## config.mk

```make
export PLATFORM = ihp-sg13g2
export DESIGN_NAME = pc_fetch_unit
export DESIGN_NICKNAME = d
export VERILOG_FILES = /design/src/rtl/pc_fetch_unit.sv
export SDC_FILE = /design/constraint.sdc
export NUM_CORES = 1
export LEC_CHECK = 0
export ABC_AREA = 1
export BUFFER_PORTS_ARGS = -buffer_cell sg13g2_buf_1
export CAP_MARGIN = 10
export CORE_MARGIN = 20
export CORE_UTILIZATION = 52
export CTS_CLUSTER_SIZE = 5
export DETAILED_ROUTE_END_ITERATION = 8
export PLACE_DENSITY = 0.88
export SYNTH_ARGS = -nofsm -noshare
export SYNTH_HDL_FRONTEND = slang
export SYNTH_SLANG_ARGS = --single-unit
```

## constraint.sdc

```tcl
create_clock -name clk -period 3.7 [get_ports clk]
set_input_delay 0 -clock clk [delete_from_list [all_inputs] [get_ports clk]]
set_output_delay 0 -clock clk [all_outputs]
set_load 0.05 [all_outputs]
```

## src/rtl/pc_fetch_unit.sv

```systemverilog
// Program counter / next-PC stage for the single-cycle LEGv8 datapath.
// Holds the fetch PC, resolves branch redirects and tracks stall/halt state.
module pc_fetch_unit #(
  parameter logic [63:0] RESET_VECTOR = 64'h0,
  parameter int unsigned CNT_W        = 32
) (
  input  logic             clk,
  input  logic             reset,
  input  logic             stall,
  input  logic             halt,
  input  logic             br_taken,
  input  logic             uncond_br,
  input  logic             br_reg,
  input  logic [63:0]      cond_addr19_se,
  input  logic [63:0]      br_addr26_se,
  input  logic [63:0]      reg_target,
  output logic [63:0]      pc,
  output logic [63:0]      pc_plus4,
  output logic             fetch_valid,
  output logic             misaligned,
  output logic [CNT_W-1:0] taken_count,
  output logic             halted
);

  localparam int unsigned ADDR_W = 64;

  localparam logic [1:0] ST_BOOT   = 2'd0;
  localparam logic [1:0] ST_RUN    = 2'd1;
  localparam logic [1:0] ST_STALL  = 2'd2;
  localparam logic [1:0] ST_HALTED = 2'd3;

  logic [1:0]        state;
  logic [1:0]        state_nxt;
  logic [ADDR_W-1:0] pc_nxt;
  logic [ADDR_W-1:0] cond_off;
  logic [ADDR_W-1:0] uncond_off;
  logic              redirect;
  logic              mis_set;

  // Word-scaled offsets; the top two offset bits fall off the end.
  assign cond_off   = ADDR_W'(cond_addr19_se << 2);
  assign uncond_off = ADDR_W'(br_addr26_se << 2);
  assign pc_plus4   = pc + ADDR_W'(4);

  // Next-state and next-PC selection; the PC only moves in RUN.
  always_comb begin
    state_nxt = state;
    pc_nxt    = pc;
    redirect  = 1'b0;
    mis_set   = 1'b0;
    case (state)
      ST_BOOT: state_nxt = ST_RUN;
      ST_RUN: begin
        mis_set = br_reg && (reg_target[1:0] != 2'b00);
        if (halt) begin
          state_nxt = ST_HALTED;
        end else if (stall) begin
          state_nxt = ST_STALL;
        end else if (br_reg) begin
          pc_nxt   = {reg_target[63:2], 2'b00};
          redirect = 1'b1;
        end else if (uncond_br) begin
          pc_nxt   = pc + uncond_off;
          redirect = 1'b1;
        end else if (br_taken) begin
          pc_nxt   = pc + cond_off;
          redirect = 1'b1;
        end else begin
          pc_nxt = pc_plus4;
        end
      end
      ST_STALL: begin
        if (halt) begin
          state_nxt = ST_HALTED;
        end else if (!stall) begin
          state_nxt = ST_RUN;
        end
      end
      ST_HALTED: state_nxt = ST_HALTED;
      default:   state_nxt = ST_BOOT;
    endcase
  end

  // State register plus registered status outputs.
  always_ff @(posedge clk or posedge reset) begin
    if (reset) begin
      state       <= ST_BOOT;
      pc          <= RESET_VECTOR;
      fetch_valid <= 1'b0;
      halted      <= 1'b0;
      misaligned  <= 1'b0;
      taken_count <= '0;
    end else begin
      state       <= state_nxt;
      pc          <= pc_nxt;
      fetch_valid <= (state_nxt == ST_RUN);
      halted      <= (state_nxt == ST_HALTED);
      if (mis_set) begin
        misaligned <= 1'b1;
      end
      // Saturating redirect counter.
      if (redirect && (taken_count != '1)) begin
        taken_count <= taken_count + CNT_W'(1);
      end
    end
  end

endmodule

```

### After elaboration in Yosys (flattened, before gate mapping)

Index checks and enable logic that the tools add are counted.

| operators by class | value |
|---|---|
| add/subtract/negate cells | 4 |
| eq/ne operators | 6 |
| multiplexer cells | 15 |
| bitwise gates (word level) | 2 |
| reductions and logical operators | 5 |

Operator list:

| cell | number |
|---|---|
| $mux W64 | 3 |
| $add A64 B64 Y64 | 2 |
| $add A64 B3 Y64 const B | 1 |
| $add A32 B1 Y32 const B | 1 |
| $ne A32 B32 Y1 const B | 1 |
| $mux W2 | 4 |
| $pmux W2 S4 | 1 |
| $mux W1 | 7 |
| $eq A2 B2 Y1 const B | 3 |
| $eq A2 B1 Y1 const B | 2 |
| $reduce_and A3 Y1 | 1 |
| $logic_and A1 B1 Y1 | 2 |
| $logic_not A2 Y1 | 1 |
| $not A1 Y1 | 2 |
| $reduce_bool A2 Y1 | 1 |

| word-level totals | value |
|---|---|
| register bits after elaboration | 101 |
| input bits | 199 |
| output and inout port bits | 163 |
| word-level logic and storage cells | 38 |

### Longest topological paths before layout

Gate-level depths: netlist (run 1).

| logic depth | value |
|---|---|
| word-level depth | 7 |
| mapped depth | 49 |
| mapped depth without buffers | 48 |

### Worst setup path before layout (run 1)

OpenSTA, ideal clock, no wires.

| timing path | value |
|---|---|
| path kind | reg2reg |
| start | register pc[4] |
| end | register pc[56] |
| setup time | 117 ps |
| data arrival time | 4267 ps |
| data required time | 3583 ps |
| setup slack | -684 ps |
| stages on the path, launching flop included | 42 |
| buffers on the path | 6 |
| path through | dfrbpq_1 > buf_16 > nand3_1 > nor2_2 > nand2_2 > nor4_2 > nand2_2 > nor2_2 > nand3_1 > nor2_2 > nand2_2 > nor3_2 > and3_1 > buf_8 > nand2_2 > nor3_2 > nand3_1 > nor2_2 > [6 not listed] > buf_8 > and3_2 > buf_8 > nand2_2 > nor3_2 > nand2_2 > nor2_2 > nand2_2 > nor3_2 > nand2_2 > nor2_2 > xor2_1 > nor2_1 > nor2_1 > o21ai_1 > nand3_1 > nand2b_1 > nand2_1 |

| between the ends | value |
|---|---|
| longest elaborated chain between the ends | 4 |
| elaborated cells on any way between the ends | 6 |

RTL lines:

| item | line | text |
|---|---|---|
| start: declaration | 17 | `output logic [63:0] pc,` |
| start signal: assignment | 95 | `pc <= pc_nxt;` |
| $add A64 B3 Y64 | 43 | `assign pc_plus4 = pc + ADDR_W'(4);` |
| named net pc_plus4[56] | 18 | `output logic [63:0] pc_plus4,` |
| $mux W64 | 65 | `end else if (br_taken) begin` |
| $mux W64 | 62 | `end else if (uncond_br) begin` |
| $mux W64 | 59 | `end else if (br_reg) begin` |

The timed path passes the listed nets, and every way through them passes these cells.
A chain may end at the register's enable or synchronous reset.

### Worst setup path in the final report (run 1)

| timing path | value |
|---|---|
| start | register pc[3] |
| end | output pc_plus4[56] |

| between the ends | value |
|---|---|
| longest elaborated chain between the ends | 1 |

RTL lines:

| item | line |
|---|---|
| $add A64 B3 Y64 | 43 |
| end: declaration | 18 |

Every way passes these cells.

==> results of run 1 <==
## registers in the layout, indices dropped and copies added (netlist names)
register     count
pc              62
taken_count     32
state            2
misaligned       1
halted           1
fetch_valid      1
## through the flow
| stage | util | setup TNS [ns] | hold slack, ns | power, mW | instances |
|---|---|---|---|---|---|
| final | 0.670 | -10.18 | 0.0103 | 3.67 | 2919 |
| after global routing | 0.670 | -23.81 | 0.00919 | 3.81 | 2919 |
| after CTS | 0.662 | -0.587 | 0.000216 | 3.61 | 2916 |
| after detailed placement | 0.602 | -0.951 | 0.190 | 2.50 | 2730 |
| after global placement | 0.602 | 0 | 0.178 | 2.47 | 2730 |
| after floorplan | - | -10.38 | 0.0862 | 2.21 | 2336 |
## routing by layer
metal / GRT usage / part of all wire / wire length (µm)
Metal5: 0 / 0.0020 / 151
Metal4: 0.0291 / 0.13 / 10100
Metal3: 0.219 / 0.42 / 31500
Metal2: 0.371 / 0.45 / 33900
## synthesized netlist by cell type, drive strengths merged
library cell    n  area, µm²
a21o           16        203
a21oi         316       2870
a221oi          8        116
a22oi           8       86.8
and2           19        172
and3            6       76.2
buf           126       1180
dfrbpq         99       4850
inv           326       1780
nand2         451       3320
nand2b         79        722
nand3          99        898
nand3b         13        165
nand4           3       32.7
nor2          351       2570
nor2b          59        539
nor3           38        381
nor4            3       54.4
o21ai         206       1870
or3             1       12.7
tielo           1       7.26
xnor2          86       1250
xor2           19        276
## worst min-delay path, stage by stage
cell and delay (ns):
buf_1 0.05, o21ai_1 0.06, nand2b_2 0.11, nand2_2 0.03
## final timing paths
check                      slack (ns)  cells past startpoint         endpoint
hold reg to reg                  0.29                      1   taken_count[5]
hold / removal                   0.01                      4           pc[61]
min in group asynchronous        0.08                      2  taken_count[29]
max in group asynchronous        2.75                      6  taken_count[14]
setup reg to reg                -0.41                     36           pc[57]
setup / recovery                -0.44                     34     pc_plus4[56]
## layout make-up
class / instances / area (µm²)
flip-flops and latches: 99 / 4850
fillers: 2239 / 14500
clock buffers: 17 / 749
inverters: 326 / 1800
clock inverters: 13 / 70.8
repair buffers: 679 / 6090
multi-input cells: 1781 / 15900
tie cells: 4 / 29.0
## power breakdown
group | total (mW) | switching, mW | internal [mW]
clock network | 1.07 | 0.407 | 0.659
logic | 1.10 | 0.715 | 0.385
registers | 1.50 | 0.0403 | 1.46
## cell usage in the layout (no fill, tap or decap), types with 36 or more instances in the layout
| cell | n |
|---|---|
| buf_1 | 553 |
| dfrbpq_1 | 99 |
| nand3_1 | 99 |
| nand2_2 | 36 |
| xnor2_1 | 86 |
| inv_1 | 330 |
| dlygate4sd3_1 | 62 |
| nand2_1 | 415 |
| nand2b_1 | 78 |
| o21ai_1 | 206 |
| a21oi_1 | 294 |
| nor2b_1 | 56 |
| nor2_1 | 332 |
## cell families after synthesis
family,Yosys count,share of synthesized area
simple gates,1122,0.381
flops,99,0.207
other cells,1,0.000310
xor+xnor,105,0.0650
compound gates,554,0.220
buf+inv,452,0.127
## timing repair
action,4_1_cts,5_1_grt
endpoints found under the setup margin,18,74
hold buffers,62,0
endpoints found under the hold margin,62,0
setup buffers,94,36
gates cloned,0,0
gates resized for setup,25,85
pin swaps,13,41
==> results.txt, run 1 <==
CTS tree = done
dpl hpwl = 59,000 µm
global-route wire length before repair = 113,000 µm
Rows = 55
CP arrival = 4.14 ns
crit share post-route = 1.12
Mapped Area = 23,400 µm²
PwrDens = 124 nW/µm²
post-layout instance area = 29,500 µm²
DIE WIDTH = 252 µm
clock skew = 0.00763 ns
Detailed Routing Iterations Pass 1 = 5
worst path buffer plus inverter count = 5
GR Util All Layers = 0.150
Synth-to-Final Area Change = 25.8%
routed via count = 18,100
IO Pins = 362
buffers added on ports = 353
Gate Count Post-Synth = 2,333
Antenna Cells = 0
startpoint class of the critical path = flip-flop
flops & latches, synth = 99
starting density of the core = 0.533
crit path kind = reg2out
Hold Fails Final Rpt = 0
H-tree depth = 4
RSZ-0062 raised after global routing = true
Worst path slowest cell = dfrbpq_1
Core Box Area = 44,000 µm²
Max Cap Viol = 0
Avg Cell Area, Syn = 10.0 µm²
fmax = 242 MHz
HP Class = in2reg
Seq/Total Area, Yosys = 0.207
antenna violations before repair = 0
CTS Buffer Depth = 2
failing checks = max-fanout violations, negative setup slack
Setup WS post-layout = -0.436 ns
Worst slew margin = 0.872
maximum vdd drop = 0.00466 V
cell family with most CP delay = simple AND/OR/NAND/NOR gates
Clock Latency Late Sink = 0.30 ns
Residual DRC = 0
status = finished, violations left
Crit Path Max Fanout = 4
via density per instance = 6.21
start of the worst register-to-register path = pc[3]
Crit path top cell by count = nand2_2
Final ANT Viol Nets = 0
Placed Area = 26,500 µm²
root buffer cell = buf_8
max-fanout violation count = 1
hold path startpoint = reg_target[61]
total grt overflow = 0
post-route minimum period = 4.14 ns
pre-CTS setup slack = -0.183 ns
Pleak = 1100 nW
Max stage delay on crit path = 0.18 ns
num tapcells = 0
Critical Path RT = 3.70 ns
Max Slew Vio Count = 0
final-report setup violation count = 40
DR WL/cell = 25.9 µm
Setup crit end kind = primary output
Clock Sinks = 99
share of cells above drive strength 1 = 0.0624
Clk pin slew, worst setup/hold paths = 0.03 ns
Yosys cell types = 37
CTS Buf Count = 17
die area = 63,700 µm²
synth warn = 1
gpl congestion = 0.614
Routed WL = 75,700 µm
DR iter-0 viols = 1,447
Worst Max-Slew Pin Slew = 0.320 ns
Critical Path Source = pc[3]
Chip Height = 252 µm
final net count = 3,107
largest net degree at the start of global routing = 17
vias in the first global route = 16,500
Note: power is estimated with default switching activity, not from simulation.
==> run 2, diff against run 1 <==
Settings changed: CORE_ASPECT_RATIO set to 0.5, CORE_UTILIZATION 52 to 55, PLACE_DENSITY 0.88 to 0.89.
Clock period 3.7 ns to 4.5 ns, I/O delays scaled along.
==> run 2 against run 1 <==
  * Wire length decreased by 12%
  * Sequential cell count unchanged
  * Largest power group unchanged
  * Non-clock buffer count fell by 167
  * Sequential share of layout area up 1.3 points
  * Clock-buffer cell count unchanged
  * Critical path depth grew 1
  * The run ends with max-fanout violations unresolved
  * Sequential power fell by 17%
  * Combinational power shrank 26%
  * Via count is 9.1% lower
  * Setup slack better by 0.68 ns
==> results.txt, run 2 (synthesis results as in run 1) <==
num tapcells = 0 (unchanged)
share of cells above drive strength 1 = 0.0225 (-0.0398)
biggest registers after layout = pc (62), taken_count (32), state (2)
fin util = 0.670 (about the same)
Worst Max-Slew Pin Slew = 0.800 ns (+0.480 ns)
hold path startpoint = reg_target[46]
post-layout instance area = 27,300 µm² (-7.4%)
starting density of the core = 0.575 (+0.0426)
final-report setup violation count = 0 (-100%)
PwrDens = 107 nW/µm² (-14%)
Crit path top cell by count = nand2_2
Routed WL = 66,900 µm (-12%)
GR Util All Layers = 0.138 (-0.0123)
hold depth = 3 (-1)
largest net degree at the start of global routing = 17 (unchanged)
root buffer cell = buf_16
CTS tree = done
CP arrival = 4.37 ns (+0.23 ns)
final net count = 2,940 (-5.4%)
start of the worst register-to-register path = pc[4]
via density per instance = 5.99 (-3.6%)
total grt overflow = 0 (unchanged)
DIE WIDTH = 332 µm (+32%)
Antenna Cells = 0 (unchanged)
fillers = 2,273 (+1.5%)
Hold Fails Final Rpt = 0 (unchanged)
Hold Worst Slack = 0.0121 ns (+0.00176 ns)
Crit Path Max Fanout = 8 (+4)
maximum vdd drop = 0.00490 V (+5.3%)
Placed Area = 25,700 µm² (-3.0%)
H-tree depth = 4 (unchanged)
Critical Path RT = 4.61 ns (+0.91 ns)
Worst slew margin = 0.681 (-0.191)
HP Class = in2reg
Max Slew Vio Count = 0 (unchanged)
die area = 61,700 µm² (-3.0%)
Worst path slowest cell = dfrbpq_1
most frequent cells in the layout = buf_1, nand2_1, nor2_1
Final ANT Viol Nets = 0 (unchanged)
Max stage delay on crit path = 0.25 ns (+0.07 ns)
status = finished, violations left
clock skew = 0.0129 ns (+0.00522 ns)
vias in the first global route = 15,200 (-7.6%)
crit path kind = reg2reg
antenna violations before repair = 0 (unchanged)
global-route wire length before repair = 101,000 µm (-11%)
Clk pin slew, worst setup/hold paths = 0.03 ns (about the same)
failing checks = max-fanout violations
setup_tns = 0 ns (+10.18 ns)
Clock Latency Late Sink = 0.23 ns (-0.07 ns)
routed via count = 16,500 (-9.1%)
Rows = 37 (-33%)
max-fanout violation count = 1 (unchanged)
CTS Buf Count = 17 (unchanged)
Residual DRC = 0 (unchanged)
post-route minimum period = 4.26 ns
startpoint class of the critical path = flip-flop
Max Cap Viol = 0 (unchanged)
Pleak = 960 nW (-13%)
CTS Buffer Depth = 2 (unchanged)
Synth-to-Final Area Change = 16.4%
DR WL/cell = 24.3 µm (-6.3%)
gpl congestion = 0.584 (-4.9%)
reg-to-reg endpoint = pc[61]
cells on worst reg2reg path = 35 (-2.8%)
Chip Height = 186 µm (-26%)
Largest Register = pc
fmax = 235 MHz
Core Box Area = 40,700 µm² (-7.4%)
Clock Sinks = 99 (unchanged)
max FFs per register = 62 (unchanged)
Setup crit end kind = flip-flop
buffers added on ports = 353 (unchanged)
Detailed Routing Iterations Pass 1 = 5 (unchanged)
dpl hpwl = 55,700 µm (-5.6%)
hold path endpoint = pc[46]
IO Pins = 362 (unchanged)
DR iter-0 viols = 1,352 (-6.6%)
crit share post-route = 0.947
R2R Setup Slk = 0.24 ns (+0.65 ns)
commonest non-fill, non-tap cell in the layout = buf_1
## run 2: final cells by class
type                    count  area (µm²)  share of cell area
multi-input cells        1781       15600               0.573
flip-flops and latches     99        4850               0.178
repair buffers            512        4150               0.152
inverters                 326        1780              0.0653
clock buffers              17         771              0.0283
clock inverters            13        70.8             0.00259
tie cells                   4        29.0             0.00106
## run 2: what timing repair did
| item | 4_1_cts | 5_1_grt |
|---|---|---|
| hold buffers | 38 | 0 |
| gates resized for setup | 0 | 7 |
| setup endpoints to repair | 0 | 26 |
| hold endpoints to repair | 38 | 0 |
| setup buffers | 0 | 14 |
## run 2: how the worst max path moves through the flow
stage / slack (ns) / cells after the start / to / startpoint
after floorplan: 0.12 / 41 / pc[56] / pc[4]
after global placement: 0.27 / 33 / pc[61] / pc[2]
after detailed placement: 0.09 / 33 / pc[61] / pc[2]
after CTS: 0.09 / 33 / pc[61] / pc[2]
after global routing: -0.03 / 35 / pc[61] / pc[4]
final: 0.24 / 35 / pc[61] / pc[4]
## run 2: layer usage
metal	up-vias	global-route usage	part of all wire	wire length [µm]
Metal4	8	0.00919	0.092	6160
Metal1	8281	-	-	-
Metal5	-	0.000822	0.0022	145
Metal3	895	0.197	0.40	26500
Metal2	7296	0.365	0.51	34100
## run 2: metrics by stage
step                total power, mW  setup WS [ns]  instances
finish                         2.92          0.241       2752
floorplan                      1.81          0.116       2336
global placement               2.00          0.273       2670
detailed placement             2.02         0.0880       2670
global route                   3.03        -0.0272       2752
CTS                            2.90         0.0890       2738
## run 2: where the power goes
group | internal (mW) | total [mW] | switching [mW]
Sequential | 1.20 | 1.24 | 0.0349
Combinational | 0.269 | 0.812 | 0.543
Clock | 0.554 | 0.868 | 0.313
Total | 2.02 | 2.92 | 0.891
## run 2: worst max-delay path, delay by kind of cell (launching register included)
family | cells | cell delay (ns)
flops | 1 | 0.25
compound gates | 1 | 0.11
simple gates | 30 | 3.38
buf+inv | 3 | 0.25
xor+xnor | 1 | 0.17
